## src/rtl/mem_port_arbiter_pkg.sv

```systemverilog
// Shared memory-port types: access sizes plus arbiter state and owner encodings.
`timescale 1ns/1ps
package mem_port_arbiter_pkg;

    typedef enum logic [1:0] {
        MEM_ACCESS_SIZE_BYTE = 2'd0,
        MEM_ACCESS_SIZE_HALF = 2'd1,
        MEM_ACCESS_SIZE_WORD = 2'd2
    } mem_access_size_t;

    typedef enum logic [1:0] {
        ARB_IDLE  = 2'd0,
        ARB_ISSUE = 2'd1,
        ARB_WAIT  = 2'd2
    } arb_state_t;

    typedef enum logic {
        ARB_OWNER_IMEM = 1'b0,
        ARB_OWNER_DMEM = 1'b1
    } arb_owner_t;

endpackage

```

## src/rtl/mem_port_arbiter.sv

```systemverilog
// Single-outstanding arbiter sharing one memory bus port between fetch and load/store.
// Data wins by default; a starvation counter forces periodic fetch grants.
`timescale 1ns/1ps
module mem_port_arbiter
    import mem_port_arbiter_pkg::*;
#(
    parameter int ADDR_W       = 32,
    parameter int DATA_W       = 32,
    parameter int STARVE_LIMIT = 4
) (
    input  logic              clk_i,
    input  logic              reset_i,
    input  logic              imem_valid_i,
    input  logic [ADDR_W-1:0] imem_addr_i,
    input  logic              imem_flush_i,
    output logic              imem_ready_o,
    output logic              imem_rvalid_o,
    output logic [DATA_W-1:0] imem_rdata_o,
    input  logic              dmem_valid_i,
    input  logic [ADDR_W-1:0] dmem_addr_i,
    input  logic              dmem_we_i,
    input  logic [1:0]        dmem_size_i,
    input  logic [DATA_W-1:0] dmem_wdata_i,
    output logic              dmem_ready_o,
    output logic              dmem_rvalid_o,
    output logic [DATA_W-1:0] dmem_rdata_o,
    output logic              bus_valid_o,
    output logic [ADDR_W-1:0] bus_addr_o,
    output logic              bus_we_o,
    output logic [1:0]        bus_size_o,
    output logic [DATA_W-1:0] bus_wdata_o,
    input  logic              bus_ready_i,
    input  logic              bus_rvalid_i,
    input  logic [DATA_W-1:0] bus_rdata_i
);

    localparam int CNT_W = $clog2(STARVE_LIMIT + 1);
    localparam logic [CNT_W-1:0] LIMIT = CNT_W'(STARVE_LIMIT);

    arb_state_t       state_q, state_d;
    arb_owner_t       owner_q, owner_d;
    logic [ADDR_W-1:0] addr_q, addr_d;
    logic             we_q, we_d;
    mem_access_size_t size_q, size_d;
    logic [DATA_W-1:0] wdata_q, wdata_d;
    logic [CNT_W-1:0] starve_q, starve_d;
    logic             drop_q, drop_d;

    logic grant_any;
    logic pick_imem;
    logic issue;
    logic resp;
    logic imem_owns;

    always_comb begin
        grant_any = 1'b0;
        pick_imem = 1'b0;
        if (!reset_i && state_q == ARB_IDLE) begin
            grant_any = imem_valid_i | dmem_valid_i;
            pick_imem = imem_valid_i &
                        (~dmem_valid_i | (starve_q == LIMIT));
        end
    end

    assign imem_owns = (owner_q == ARB_OWNER_IMEM);

    always_comb begin
        state_d  = state_q;
        owner_d  = owner_q;
        addr_d   = addr_q;
        we_d     = we_q;
        size_d   = size_q;
        wdata_d  = wdata_q;
        starve_d = starve_q;
        drop_d   = drop_q;
        unique case (state_q)
            ARB_IDLE: begin
                if (grant_any) begin
                    state_d = ARB_ISSUE;
                    if (pick_imem) begin
                        owner_d  = ARB_OWNER_IMEM;
                        addr_d   = imem_addr_i;
                        we_d     = 1'b0;
                        size_d   = MEM_ACCESS_SIZE_WORD;
                        wdata_d  = '0;
                        starve_d = '0;
                        drop_d   = imem_flush_i;
                    end else begin
                        owner_d = ARB_OWNER_DMEM;
                        addr_d  = dmem_addr_i;
                        we_d    = dmem_we_i;
                        size_d  = mem_access_size_t'(dmem_size_i);
                        wdata_d = dmem_wdata_i;
                        drop_d  = 1'b0;
                        // Count only grants that actually made a fetch wait
                        if (!imem_valid_i) begin
                            starve_d = '0;
                        end else if (starve_q != LIMIT) begin
                            starve_d = starve_q + CNT_W'(1);
                        end
                    end
                end
            end
            ARB_ISSUE: begin
                if (imem_owns && imem_flush_i) begin
                    drop_d = 1'b1;
                end
                if (bus_ready_i) begin
                    state_d = ARB_WAIT;
                end
            end
            ARB_WAIT: begin
                if (imem_owns && imem_flush_i) begin
                    drop_d = 1'b1;
                end
                if (bus_rvalid_i) begin
                    state_d = ARB_IDLE;
                    drop_d  = 1'b0;
                end
            end
            default: begin
                state_d = ARB_IDLE;
            end
        endcase
    end

    always_ff @(posedge clk_i) begin
        if (reset_i) begin
            state_q  <= ARB_IDLE;
            owner_q  <= ARB_OWNER_IMEM;
            addr_q   <= '0;
            we_q     <= 1'b0;
            size_q   <= MEM_ACCESS_SIZE_BYTE;
            wdata_q  <= '0;
            starve_q <= '0;
            drop_q   <= 1'b0;
        end else begin
            state_q  <= state_d;
            owner_q  <= owner_d;
            addr_q   <= addr_d;
            we_q     <= we_d;
            size_q   <= size_d;
            wdata_q  <= wdata_d;
            starve_q <= starve_d;
            drop_q   <= drop_d;
        end
    end

    assign issue = !reset_i && (state_q == ARB_ISSUE);
    assign resp  = !reset_i && (state_q == ARB_WAIT) && bus_rvalid_i;

    assign imem_ready_o = grant_any & pick_imem;
    assign dmem_ready_o = grant_any & ~pick_imem;

    // A flush arriving with the response also discards it
    assign imem_rvalid_o = resp & imem_owns & ~drop_q & ~imem_flush_i;
    assign dmem_rvalid_o = resp & ~imem_owns;
    assign imem_rdata_o  = imem_rvalid_o ? bus_rdata_i : '0;
    assign dmem_rdata_o  = dmem_rvalid_o ? bus_rdata_i : '0;

    assign bus_valid_o = issue;
    assign bus_addr_o  = issue ? addr_q : '0;
    assign bus_we_o    = issue & we_q;
    assign bus_size_o  = issue ? size_q : MEM_ACCESS_SIZE_BYTE;
    assign bus_wdata_o = issue ? wdata_q : '0;

endmodule

```

## config.mk

```make
export PLATFORM = ihp-sg13g2
export DESIGN_NAME = mem_port_arbiter
export DESIGN_NICKNAME = d
export VERILOG_FILES = /design/src/rtl/mem_port_arbiter_pkg.sv /design/src/rtl/mem_port_arbiter.sv
export SDC_FILE = /design/constraint.sdc
export NUM_CORES = 1
export LEC_CHECK = 0
export BUFFER_PORTS_ARGS = -buffer_cell sg13g2_buf_2
export CORE_ASPECT_RATIO = 0.8
export CORE_MARGIN = 20
export CORE_UTILIZATION = 43
export CTS_BUF_LIST = sg13g2_buf_8
export CTS_CLUSTER_DIAMETER = 30
export CTS_CLUSTER_SIZE = 7
export DETAILED_ROUTE_END_ITERATION = 12
export GPL_ROUTABILITY_DRIVEN = 0
export PLACE_DENSITY = 0.91
export REMOVE_ABC_BUFFERS = 1
export SLEW_MARGIN = 20
export SYNTH_ARGS = -nofsm -noshare
export SYNTH_HDL_FRONTEND = slang
export SYNTH_SLANG_ARGS = --single-unit
```

## constraint.sdc

```tcl
create_clock -name clk_i -period 1.3 [get_ports clk_i]
set_clock_uncertainty 0.05 [all_clocks]
set_input_delay 0.26 -clock clk_i [delete_from_list [all_inputs] [get_ports clk_i]]
set_output_delay 0.26 -clock clk_i [all_outputs]
set_load 0.03 [all_outputs]
```

==> results.txt, run 1 <==
----------------------------------------------------
[Yosys]
  Cell taking the most area after synthesis ... dfrbpq_1
  Instance count of the mapped netlist ... 562
  Area fraction of the dominant cell type after synthesis ... 44.7%
  Mean post-synth cell area ... 14.4 µm²
  Top post-synthesis cells by area ... dfrbpq_1 (45%), and2_1 (15%), a21oi_1 (6.6%)
  Count of cell types in the netlist ... 28
  FF+latch count, synth ... 74
  Cell with the most instances after synthesis ... and2_1
  Dominant register cell in the synthesized netlist ... dfrbpq_1
  Post-synth design cell area ... 8110 µm²
  Yosys synthesis warning count ... 1
  Sequential fraction of the synthesis area ... 44.7%
  Post-synth top cells ... and2_1 (138), dfrbpq_1 (74), a21oi_1 (59)

[Floorplan]
  Die outline area ... 31500 µm²
  Inserted tap cell count ... 0
  Chip width ... 194 µm
  Die height ... 163 µm
  Placeable core area ... 17900 µm²
  Rows ... 31
  Top Ports ... 274
  Initial standard-cell utilization of the core ... 45.2%

[Global routing]
  Antenna violations before repair ... 0
  Total congestion overflow after global routing ... 0
  Vias in the first global route ... 5682
  Global-route wire length before repair ... 44.1 mm
  Largest net degree at the start of global routing ... 17
  GRT Resource Usage Total ... 12.6%

[Critical path]
  Type of element launching the critical path ... flop
  Data arrival, critical path ... 1.34 ns
  Category of the worst setup path capture point ... output pin
  Worst EP required ... 0.99 ns
  Worst-path maximum fanout ... 8
  CP Class ... reg2out

[Timing]
  Final period demand of the worst path ... 1.65 ns
  Slew Limit Fails ... 0
  Final setup slack of the worst path ... -0.349 ns
  Tcrit/Tclk final ... 127%
  Maximum achievable frequency ... 606 MHz
  Setup repair after global routing missed its margin ... yes
  Setup Viol. Count Final ... 141
  Number of max-fanout violations in the final report ... 1
  Number of failing hold endpoints at the final stage ... 0
  Transition at the pin with the smallest max-transition slack ... 0.406 ns
  Slew Limit Headroom ... 83.8%

[Pwr]
  Total power per unit cell area ... 441 nW/µm²
  Reported leakage power ... 433 nW
  Peak ir drop on the vdd network ... 0.0128 V

[CTS]
  Clock Latency Late Sink ... 0.23 ns
  Max Root-Sink Buffers ... 2
  Clock-pin transition on the worst setup and hold timing paths ... 0.04 ns
  Hold bufs inserted after CTS ... 0
  CTS Root Buffer Type ... buf_8
  Number of H-tree levels ... 4
  Clock buffers created by TritonCTS ... 17
  Clock sink count ... 74
  TritonCTS clock tree ... done

[Layout]
  Final Non-Filler Cells ... 991
  Area delta synth->final ... 68.7%
  Share of layout cells above drive strength 1 ... 38.7%
  Count of fill cells added during filler insertion ... 677
  Cell area after layout ... 13700 µm²
  Antenna Diode Count ... 0
  Final Net Count ... 1125
  Post-route core utilization ... 76.3%

[Route]
  Total detailed-routing wirelength ... 34.2 mm
  Iteration-0 DRC count of the detailed router ... 538
  Post-detailed-route wirelength per cell ... 34.6 µm
  Via count ... 6026
  Router iterations before antenna repair ... 5
  Routed Antenna Nets ... 0
  DR vias/cell ... 6.08
  # DRC ... 0

[Placement]
  Placed cell count ... 954
  Count of port buffers added during placement ... 273
  DP Area ... 11800 µm²
  Half-perimeter wire length of the detailed placement result ... 21.4 mm

[Run]
  Max-capacitance violation count ... 0

[Run status]
  Status ... finished, violations left
  Violations in the final reports ... fanout limit, setup timing

[Worst hold path]
  Class of the tightest hold or removal check ... in2reg

----------------------------------------------------
## kinds of logic after synthesis
group                  count (synthesis)  synth area share [%]
buffers and inverters                 79                  8.39
other                                  1                0.0895
AND/OR/NAND/NOR                      282                  30.2
flip-flops                            74                  44.7
AO/OA/AOI/OAI                        126                  16.7
## final cells by class
type	instances	area [µm²]	area share, %
repair buffers	388	5110	37.3
multi-input cells	408	3850	28.1
flip-flops and latches	74	3630	26.5
tie cells	74	537	3.92
clock buffers	17	401	2.93
inverters	24	132	0.968
clock inverters	6	32.7	0.239
## metrics by stage
| stage | setup WS (ns) | TNS, ns | total power, mW | hold slack (ns) |
|---|---|---|---|---|
| floorplan | -1.34 | -132.83 | 3.76 | 0.215 |
| global placement | -0.130 | -7.67 | 4.24 | 0.233 |
| detailed placement | -0.208 | -10.71 | 4.27 | 0.230 |
| CTS | -0.210 | -22.96 | 5.88 | 0.134 |
| global route | -0.413 | -44.31 | 6.20 | 0.128 |
| finish | -0.349 | -34.78 | 6.03 | 0.154 |
## what timing repair did
item | 4_1_cts | 5_1_grt
gates resized for setup | 136 | 58
setup endpoints to repair | 136 | 190
pin swaps | 56 | 7
setup buffers | 11 | 7
## state kept, by name, summed over array words and instances (netlist names)
register / cells
addr_q: 32
wdata_q: 32
starve_q: 3
size_q: 2
state_q: 2
drop_q: 1
owner_q: 1
we_q: 1
## critical path: stages, from the launching register on
cell,delay [ns]
dfrbpq_2,0.21
nand3b_1,0.14
buf_1,0.11
nor4_2,0.15
buf_2,0.17
buf_8,0.10
and2_1,0.13
buf_8,0.11
## path summary, 6_finish.rpt
check	from	endpoint	slack, ns	cells after the start
max	state_q[1]$_SDFFE_PP0P_	imem_rdata_o[13]	-0.35	7
min	bus_ready_i	state_q[0]$_SDFFE_PP0P_	0.15	2
max reg2reg	state_q[0]$_SDFFE_PP0P_	wdata_q[0]$_SDFFE_PP0P_	-0.07	7
min reg2reg	wdata_q[7]$_SDFFE_PP0P_	wdata_q[7]$_SDFFE_PP0P_	0.25	2
## routing by layer
layer	up-vias	track usage, %	wire length, µm
Metal1	2735	-	-
Metal2	2785	30.3	14800
Metal3	475	20.5	15800
Metal4	31	0.568	3440
Metal5	-	0	161
## placed cells by master (no fill, tap or decap), types with 2 or more instances in the layout
cell,count
a22oi_1,15
nor3_1,3
dfrbpq_2,2
buf_8,103
nor2b_1,2
nand2_1,56
o21ai_1,18
dfrbpq_1,72
or2_1,2
a221oi_1,32
nor2_1,28
buf_1,50
nand2b_1,2
tiehi,74
nand3_1,35
nor3_2,2
a21o_1,2
and2_1,123
buf_4,12
nor2b_2,2
nor2_2,4
buf_16,10
inv_1,29
a21oi_1,59
nand3b_1,3
and2_2,15
buf_2,230
## where the power goes
part / switching (mW) / internal, mW / total, mW
clock: 0.689 / 0.966 / 1.65
combinational: 0.560 / 0.438 / 0.998
sequential: 0.0639 / 3.31 / 3.38
total: 1.31 / 4.72 / 6.03
No activity file was read; power rests on OpenSTA's default activity.
==> run 2, diff against run 1 <==
--- a/config.mk
+++ b/config.mk
@@ -14,7 +14,7 @@
 export CTS_CLUSTER_SIZE = 7
 export DETAILED_ROUTE_END_ITERATION = 12
 export GPL_ROUTABILITY_DRIVEN = 0
-export PLACE_DENSITY = 0.91
+export PLACE_DENSITY = 0.82
 export REMOVE_ABC_BUFFERS = 1
 export SLEW_MARGIN = 20
 export SYNTH_ARGS = -nofsm -noshare
==> run 2 against run 1 <==
  * The run still ends with fanout limit, setup timing unresolved
  * Worst setup slack got worse by 0.075 ns
  * Register-to-register slack worse by 0.10 ns
  * Worst hold slack improved by 0.0055 ns
  * Total power rose by 6.1%
  * Highest routed layer unchanged
==> results.txt, run 2 (same netlist as run 1, synthesis figures left out) <==
----------------------------------------------------
[Run status]
  Status ... finished, violations left
  Violations in the final reports ... fanout limit, setup timing

[Layout]
  Final Net Count ... 1141 (+1.4%)
  Count of fill cells added during filler insertion ... 483 (-29%)
  Area delta synth->final ... 93.2%
  Commonest non-fill, non-tap cells in the layout ... buf_8 (203), buf_2 (155), and2_1 (92)
  Leading cell type in the layout, fill and taps excluded ... buf_8
  Share of layout cells above drive strength 1 ... 46.9% (+8.1 points)
  Largest regs ... addr_q: 32 flops, wdata_q: 32 flops, starve_q: 3 flops
  Final Non-Filler Cells ... 1007 (+1.6%)
  Antenna Diode Count ... 0 (unchanged)

[Pwr]
  Internal power consumption ... 4.97 mW (+5.4%)
  Total power per unit cell area ... 408 nW/µm² (-7.4%)
  Share of total power in combinational logic ... 21.0% (+4.5 points)
  Sequential Power Share ... 52.8% (-3.2 points)
  Proportion of total power due to net switching ... 22.3% (+0.54 points)
  Clock share of power ... 26.2% (-1.2 points)
  Switching power ... 1.43 mW (+8.7%)
  Peak ir drop on the vdd network ... 0.0188 V (+47%)
  Reported leakage power ... 388 nW (-10%)

[Critical path]
  Cells along the critical path ... nand3b_1, buf_2, nor4_2, buf_8, buf_8, and2_1, buf_8
  Data arrival, critical path ... 1.41 ns (+0.07 ns)
  Worst EP required ... 0.99 ns (about the same)
  Category of the worst setup path capture point ... output pin
  Slowest cell on the critical path ... nor4_2
  CP Class ... reg2out
  Critical path's most frequent cell ... buf_8
  Worst-path maximum fanout ... 6 (-2)
  Number of buffer and inverter instances along the worst setup path ... 4 (unchanged)
  Worst path top cell family by delay ... simple AND/OR/NAND/NOR gates
  Type of element launching the critical path ... flop
  Worst path max stage delay ... 0.23 ns (+0.02 ns)

[Timing]
  Slew Limit Fails ... 0 (unchanged)
  Setup Viol. Count Final ... 176 (+25%)
  Final TNS setup ... -39.98 ns (-5.20 ns)
  Tcrit/Tclk final ... 133% (+5.8 points)
  Setup repair after global routing missed its margin ... yes
  Number of failing hold endpoints at the final stage ... 0 (unchanged)
  Final setup slack of the worst path ... -0.424 ns (-0.0751 ns)
  Transition at the pin with the smallest max-transition slack ... 0.262 ns (-0.145 ns)
  Final period demand of the worst path ... 1.72 ns (+0.0751 ns)
  Number of max-fanout violations in the final report ... 1 (unchanged)
  Maximum achievable frequency ... 580 MHz (-4.4%)
  Slew Limit Headroom ... 89.6% (+5.8 points)

[Placement]
  Placed cell count ... 958 (+0.42%)
  Worst Setup Slack post-DPL ... -0.137 ns (+0.0714 ns)
  Half-perimeter wire length of the detailed placement result ... 21.7 mm (+1.4%)
  Count of port buffers added during placement ... 273 (unchanged)

[Route]
  Detailed-routing wirelength on Metal2 ... 17.3 mm (+17%)
  Metal3 WL post-DR ... 16.4 mm (+3.4%)
  Routed Antenna Nets ... 0 (unchanged)
  # DRC ... 0 (unchanged)
  Post-detailed-route wirelength per cell ... 37.6 µm (+8.7%)
  Metal4 WL post-DR ... 3.98 mm (+16%)
  Iteration-0 DRC count of the detailed router ... 606 (+13%)
  Total detailed-routing wirelength ... 37.8 mm (+10%)
  Router iterations before antenna repair ... 4 (-1)
  Uppermost routed layer ... Metal5
  DR vias/cell ... 6.32 (+3.9%)
  Via count ... 6360 (+5.5%)

[CTS]
  Number of H-tree levels ... 4 (unchanged)
  Hold bufs inserted after CTS ... 0 (unchanged)
  Clock sink count ... 74 (unchanged)
  Max Root-Sink Buffers ... 2 (unchanged)
  Clock Latency Late Sink ... 0.22 ns (about the same)
  Clock buffers created by TritonCTS ... 17 (unchanged)
  CTS Root Buffer Type ... buf_8
  Clock-pin transition on the worst setup and hold timing paths ... 0.03 ns (about the same)
  TritonCTS clock tree ... done

[Floorplan]
  Initial standard-cell utilization of the core ... 45.2% (unchanged)
  Chip width ... 194 µm (unchanged)
  Rows ... 31 (unchanged)
  Placeable core area ... 17900 µm² (unchanged)
  Die height ... 163 µm (unchanged)
  Die outline area ... 31500 µm² (unchanged)
  Top Ports ... 274 (unchanged)
  Inserted tap cell count ... 0 (unchanged)

[Global routing]
  Global-route wire length before repair ... 48.3 mm (+9.4%)
  Total congestion overflow after global routing ... 0 (unchanged)
  Antenna violations before repair ... 0 (unchanged)
  GRT Resource Usage Total ... 13.9% (+1.4 points)
  Largest net degree at the start of global routing ... 17 (unchanged)
  Vias in the first global route ... 5968 (+5.0%)

[Run]
  Max-capacitance violation count ... 0 (unchanged)

[Worst hold path]
  Class of the tightest hold or removal check ... in2reg

----------------------------------------------------
[run 2: layout make-up]
| type | instances | area [µm²] | area share, % |
|---|---|---|---|
| clock buffer | 17 | 401 | 2.56 |
| clock inverter | 6 | 32.7 | 0.208 |
| inverter | 24 | 143 | 0.914 |
| multi-input combinational | 408 | 4070 | 25.9 |
| sequential | 74 | 3630 | 23.1 |
| tie | 74 | 537 | 3.43 |
| timing repair buffer | 404 | 6870 | 43.8 |
[run 2: power by group through the flow]
stage	combinational, mW	sequential [mW]	clock (mW)
detailed placement	0.886	3.39	0
global placement	0.864	3.39	0
floorplan	0.387	3.37	0
CTS	1.11	3.36	1.64
global route	1.41	3.39	1.76
finish	1.35	3.38	1.67
[run 2: final timing paths]
kind	slack (ns)	startpoint	end	cells after the start
min reg2reg	0.25	wdata_q[30]$_SDFFE_PP0P_	wdata_q[30]$_SDFFE_PP0P_	2
min	0.16	dmem_wdata_i[12]	wdata_q[12]$_SDFFE_PP0P_	3
max	-0.42	state_q[0]$_SDFFE_PP0P_	imem_rdata_o[30]	7
max reg2reg	-0.17	state_q[1]$_SDFFE_PP0P_	addr_q[27]$_SDFFE_PP0P_	10
[run 2: what timing repair did]
action,CTS,global route
gates resized for setup,346,120
endpoints found under the hold margin,0,0
pin swaps,73,38
setup buffers,20,7
setup endpoints to repair,136,176
[run 2: layer usage]
metal | up-vias | global-route usage [%]
Metal1 | 2770 | -
Metal2 | 3036 | 34.2
Metal3 | 522 | 21.7
Metal4 | 32 | 1.29
Metal5 | - | 0
[run 2: worst min-delay path: cells and delay by family]
kind            cells  cell delay, ns
buf+inv             1            0.06
compound gates      1            0.05
simple gates        1            0.03
[run 2: through the flow]
stage,utilization [%],power (mW),cell area [µm²],hold WS [ns]
floorplan,-,3.76,8090,0.215
global placement,65.8,4.25,11800,0.230
detailed placement,65.8,4.28,11800,0.236
CTS,83.3,6.11,15000,0.144
global route,87.4,6.56,15700,0.150
finish,87.4,6.40,15700,0.160
==> run 3, diff against run 2 <==
--- a/config.mk
+++ b/config.mk
@@ -5,16 +5,17 @@
 export SDC_FILE = /design/constraint.sdc
 export NUM_CORES = 1
 export LEC_CHECK = 0
+export ABC_AREA = 1
 export BUFFER_PORTS_ARGS = -buffer_cell sg13g2_buf_2
 export CORE_ASPECT_RATIO = 0.8
 export CORE_MARGIN = 20
-export CORE_UTILIZATION = 43
+export CORE_UTILIZATION = 44
 export CTS_BUF_LIST = sg13g2_buf_8
 export CTS_CLUSTER_DIAMETER = 30
 export CTS_CLUSTER_SIZE = 7
 export DETAILED_ROUTE_END_ITERATION = 12
 export GPL_ROUTABILITY_DRIVEN = 0
-export PLACE_DENSITY = 0.82
+export PLACE_DENSITY = 0.86
 export REMOVE_ABC_BUFFERS = 1
 export SLEW_MARGIN = 20
 export SYNTH_ARGS = -nofsm -noshare
==> run 3 against run 2 <==
  * The flow still finishes with violations (fanout limit, setup timing)
  * Via count shrank 18%
  * Wire length shrank 26%
  * Register-to-register slack gained 0.21 ns
  * First-iteration DRC count shrank 59%
  * Clock-buffer cell count is the same
  * Maximum frequency grew 14%
  * Non-clock buffer count shrank 17
  * Combinational power shrank 28%
  * Cell count grew 6.7%
  * Synthesized cell count grew 13%
  * Global-route usage shrank 3.5 points
  * Sequential share of layout area grew 2.3 points
  * Critical endpoint is now imem_rdata_o[15]
  * Largest cell class unchanged
  * Highest routed layer is now Metal4
==> results.txt, run 3 <==
----------------------------------------------------
[Floorplan]
  Die height ... 167 µm (+2.4%)
  Initial standard-cell utilization of the core ... 46.3% (+1.1 points)
  Rows ... 32 (+3.2%)
  Placeable core area ... 19100 µm² (+6.5%)
  Die outline area ... 33100 µm² (+5.0%)
  Top Ports ... 274 (unchanged)
  Chip width ... 198 µm (+2.5%)
  Inserted tap cell count ... 0 (unchanged)

[Yosys]
  Dominant register cell in the synthesized netlist ... dfrbpq_1
  Count of cell types in the netlist ... 26 (-7.1%)
  Post-synth design cell area ... 8840 µm² (+9.0%)
  Cell with the most instances after synthesis ... nand2_1
  Cell taking the most area after synthesis ... dfrbpq_1
  Sequential fraction of the synthesis area ... 41.0% (-3.7 points)
  Yosys synthesis warning count ... 1 (unchanged)
  Instance count of the mapped netlist ... 634 (+13%)
  Top post-synthesis cells by area ... dfrbpq_1 (41%), nand2_1 (10%), nand2_2 (8.2%)
  Area fraction of the dominant cell type after synthesis ... 41.0% (-3.7 points)
  Post-synth top cells ... nand2_1 (122), dfrbpq_1 (74), nor2_1 (74)
  Mean post-synth cell area ... 13.9 µm² (-3.4%)
  FF+latch count, synth ... 74 (unchanged)

[Global routing]
  Total congestion overflow after global routing ... 0 (unchanged)
  Vias in the first global route ... 5332 (-11%)
  Global-route wire length before repair ... 39.2 mm (-19%)
  GRT Resource Usage Total ... 10.5% (-3.5 points)
  Largest net degree at the start of global routing ... 17 (unchanged)
  Antenna violations before repair ... 0 (unchanged)

[Route]
  Metal3 WL post-DR ... 13.0 mm (-21%)
  Via count ... 5229 (-18%)
  Routed Antenna Nets ... 0 (unchanged)
  Router iterations before antenna repair ... 4 (unchanged)
  Metal4 WL post-DR ... 674 µm (-83%)
  DR vias/cell ... 4.87 (-23%)
  Detailed-routing wirelength on Metal2 ... 14.1 mm (-18%)
  Post-detailed-route wirelength per cell ... 25.9 µm (-31%)
  # DRC ... 0 (unchanged)
  Iteration-0 DRC count of the detailed router ... 248 (-59%)
  Total detailed-routing wirelength ... 27.8 mm (-26%)

[Critical path]
  Worst R2R Path Depth ... 12 (+2)
  Worst path max stage delay ... 0.19 ns (-0.04 ns)
  Critical path's most frequent cell ... nor2_2
  Category of the worst setup path capture point ... output pin
  Worst R2R Setup Slack ... 0.04 ns (+0.21 ns)
  Timing startpoint of the critical path ... state_q[1]$_SDFFE_PP0P_
  Launching point of the worst reg2reg path ... state_q[1]$_SDFFE_PP0P_
  Capture instance of the worst register-to-register path ... wdata_q[24]$_SDFFE_PP0P_
  Worst setup path endpoint ... imem_rdata_o[15]
  Type of element launching the critical path ... flop
  Number of buffer and inverter instances along the worst setup path ... 4 (unchanged)
  Data arrival, critical path ... 1.20 ns (-0.21 ns)
  Worst path top cell family by delay ... simple AND/OR/NAND/NOR gates
  Stages on the worst setup path ... 8 (+1)
  Cells along the critical path ... inv_4, nor2_2, nand3_1, nor2_2, inv_4, buf_8, nor2_2, buf_8
  Worst-path maximum fanout ... 7 (+1)
  CP Class ... reg2out
  Worst EP required ... 0.99 ns (about the same)
  Slowest cell on the critical path ... dfrbpq_2

[Timing]
  Transition at the pin with the smallest max-transition slack ... 0.224 ns (-0.0375 ns)
  Setup Viol. Count Final ... 134 (-24%)
  Final period demand of the worst path ... 1.51 ns (-0.215 ns)
  Slew Limit Headroom ... 91.1% (+1.5 points)
  Tcrit/Tclk final ... 116% (-17 points)
  Final setup slack of the worst path ... -0.209 ns (+0.215 ns)
  Slew Limit Fails ... 0 (unchanged)
  Number of failing hold endpoints at the final stage ... 0 (unchanged)
  Number of max-fanout violations in the final report ... 1 (unchanged)
  Setup repair after global routing missed its margin ... yes
  Worst hold-check slack ... 0.153 ns (-0.00701 ns)
  Maximum achievable frequency ... 663 MHz (+14%)

[Layout]
  Final Net Count ... 1208 (+5.9%)
  Antenna Diode Count ... 0 (unchanged)
  Share of layout cells above drive strength 1 ... 49.9% (+3.0 points)
  Largest regs ... addr_q: 32 flops, wdata_q: 32 flops, starve_q: 3 flops
  Area delta synth->final ... 61.3%
  Final Non-Filler Cells ... 1074 (+6.7%)
  Leading cell type in the layout, fill and taps excluded ... buf_2
  Commonest non-fill, non-tap cells in the layout ... buf_2 (220), nand2_1 (122), buf_8 (97)

[Pwr]
  Peak ir drop on the vdd network ... 0.00790 V (-58%)
  Total power per unit cell area ... 413 nW/µm² (+1.1%)
  Reported leakage power ... 448 nW (+15%)

[Run status]
  Violations in the final reports ... fanout limit, setup timing
  Status ... finished, violations left

[CTS]
  TritonCTS clock tree ... done
  Clock-pin transition on the worst setup and hold timing paths ... 0.03 ns (about the same)
  Clock Latency Late Sink ... 0.22 ns (about the same)
  Number of H-tree levels ... 4 (unchanged)
  Clock sink count ... 74 (unchanged)
  Clock buffers created by TritonCTS ... 17 (unchanged)
  Max Root-Sink Buffers ... 2 (unchanged)
  CTS Root Buffer Type ... buf_8
  Hold bufs inserted after CTS ... 0 (unchanged)

[Placement]
  Count of port buffers added during placement ... 273 (unchanged)
  Half-perimeter wire length of the detailed placement result ... 20.6 mm (-5.2%)
  Placed cell count ... 1033 (+7.8%)

[Worst hold path]
  Class of the tightest hold or removal check ... in2reg

[Run]
  Max-capacitance violation count ... 0 (unchanged)

----------------------------------------------------
==> run 3: cell types whose count changed after synthesis, moves of 32 or more <==
cell | previous run | this run
and2_1 | 138 | 0
a221oi_1 | 32 | 0
inv_1 | 24 | 63
nor2_1 | 32 | 74
nand2_2 | 0 | 67
a21oi_2 | 0 | 47
nand2_1 | 57 | 122
nor2b_1 | 3 | 68
==> run 3: per-stage QoR <==
stage / cell area, µm² / setup slack (ns) / utilization [%] / TNS (ns) / power, mW
after floorplan: 8690 / -0.578 / - / -72.96 / 3.80
after global placement: 12200 / -0.0857 / 64.1 / -8.18 / 4.22
after detailed placement: 12200 / -0.135 / 64.1 / -13.30 / 4.24
after CTS: 13700 / -0.170 / 71.7 / -18.27 / 5.87
after global routing: 14300 / -0.315 / 74.6 / -32.27 / 6.09
final: 14300 / -0.209 / 74.6 / -20.83 / 5.88
==> run 3: final cells by class <==
cell class / count / area, µm²
clock inverters: 6 / 32.7
multi-input cells: 447 / 4320
flip-flops and latches: 74 / 3630
fillers: 859 / 4840
clock buffers: 17 / 401
repair buffers: 387 / 4900
inverters: 69 / 443
tie cells: 74 / 537
==> run 3: tightest hold or removal path, delay by kind of cell <==
kind	cells	cell delay [ns]
buffers and inverters	1	0.06
and+or+nand+nor	1	0.03
AOI/OAI and AO/OA	1	0.04
==> run 3: worst min path at each step <==
| stage | slack [ns] | start | to | depth (start not counted) |
|---|---|---|---|---|
| after detailed placement | 0.24 | wdata_q[4]$_SDFFE_PP0P_ | wdata_q[4]$_SDFFE_PP0P_ | 2 |
| after CTS | 0.14 | dmem_wdata_i[26] | wdata_q[26]$_SDFFE_PP0P_ | 3 |
| after global placement | 0.24 | owner_q$_SDFFE_PP0P_ | owner_q$_SDFFE_PP0P_ | 2 |
| after global routing | 0.13 | dmem_wdata_i[26] | wdata_q[26]$_SDFFE_PP0P_ | 3 |
| final | 0.15 | dmem_wdata_i[21] | wdata_q[21]$_SDFFE_PP0P_ | 3 |
| after floorplan | 0.22 | addr_q[1]$_SDFFE_PP0P_ | addr_q[1]$_SDFFE_PP0P_ | 2 |
==> run 3: power by group <==
| group | internal (mW) | switching [mW] | total [mW] |
|---|---|---|---|
| registers | 3.28 | 0.0566 | 3.34 |
| logic | 0.482 | 0.491 | 0.973 |
| clock network | 0.964 | 0.608 | 1.57 |
==> run 3: cells by family after synthesis <==
logic type      after synthesis  share of synthesized area [%]
flops                        74                           41.0
compound gates              102                           13.4
buf+inv                     112                           12.6
simple gates                344                           32.8
xor+xnor                      1                          0.164
other cells                   1                         0.0821
==> run 3: what timing repair did <==
action                                  4_1_cts  5_1_grt
resized for setup                           157       79
pin swaps                                    11        9
setup buffers                                12       12
endpoints found under the setup margin      136      149
==> run 3: metal layers <==
| metal | global-route usage [%] | vias up | share of wire (%) |
|---|---|---|---|
| Metal3 | 17.5 | 107 | 47 |
| Metal2 | 25.1 | 2324 | 51 |
| Metal5 | 0 | - | 0 |
| Metal1 | - | 2798 | - |
| Metal4 | 0 | 0 | 2.4 |
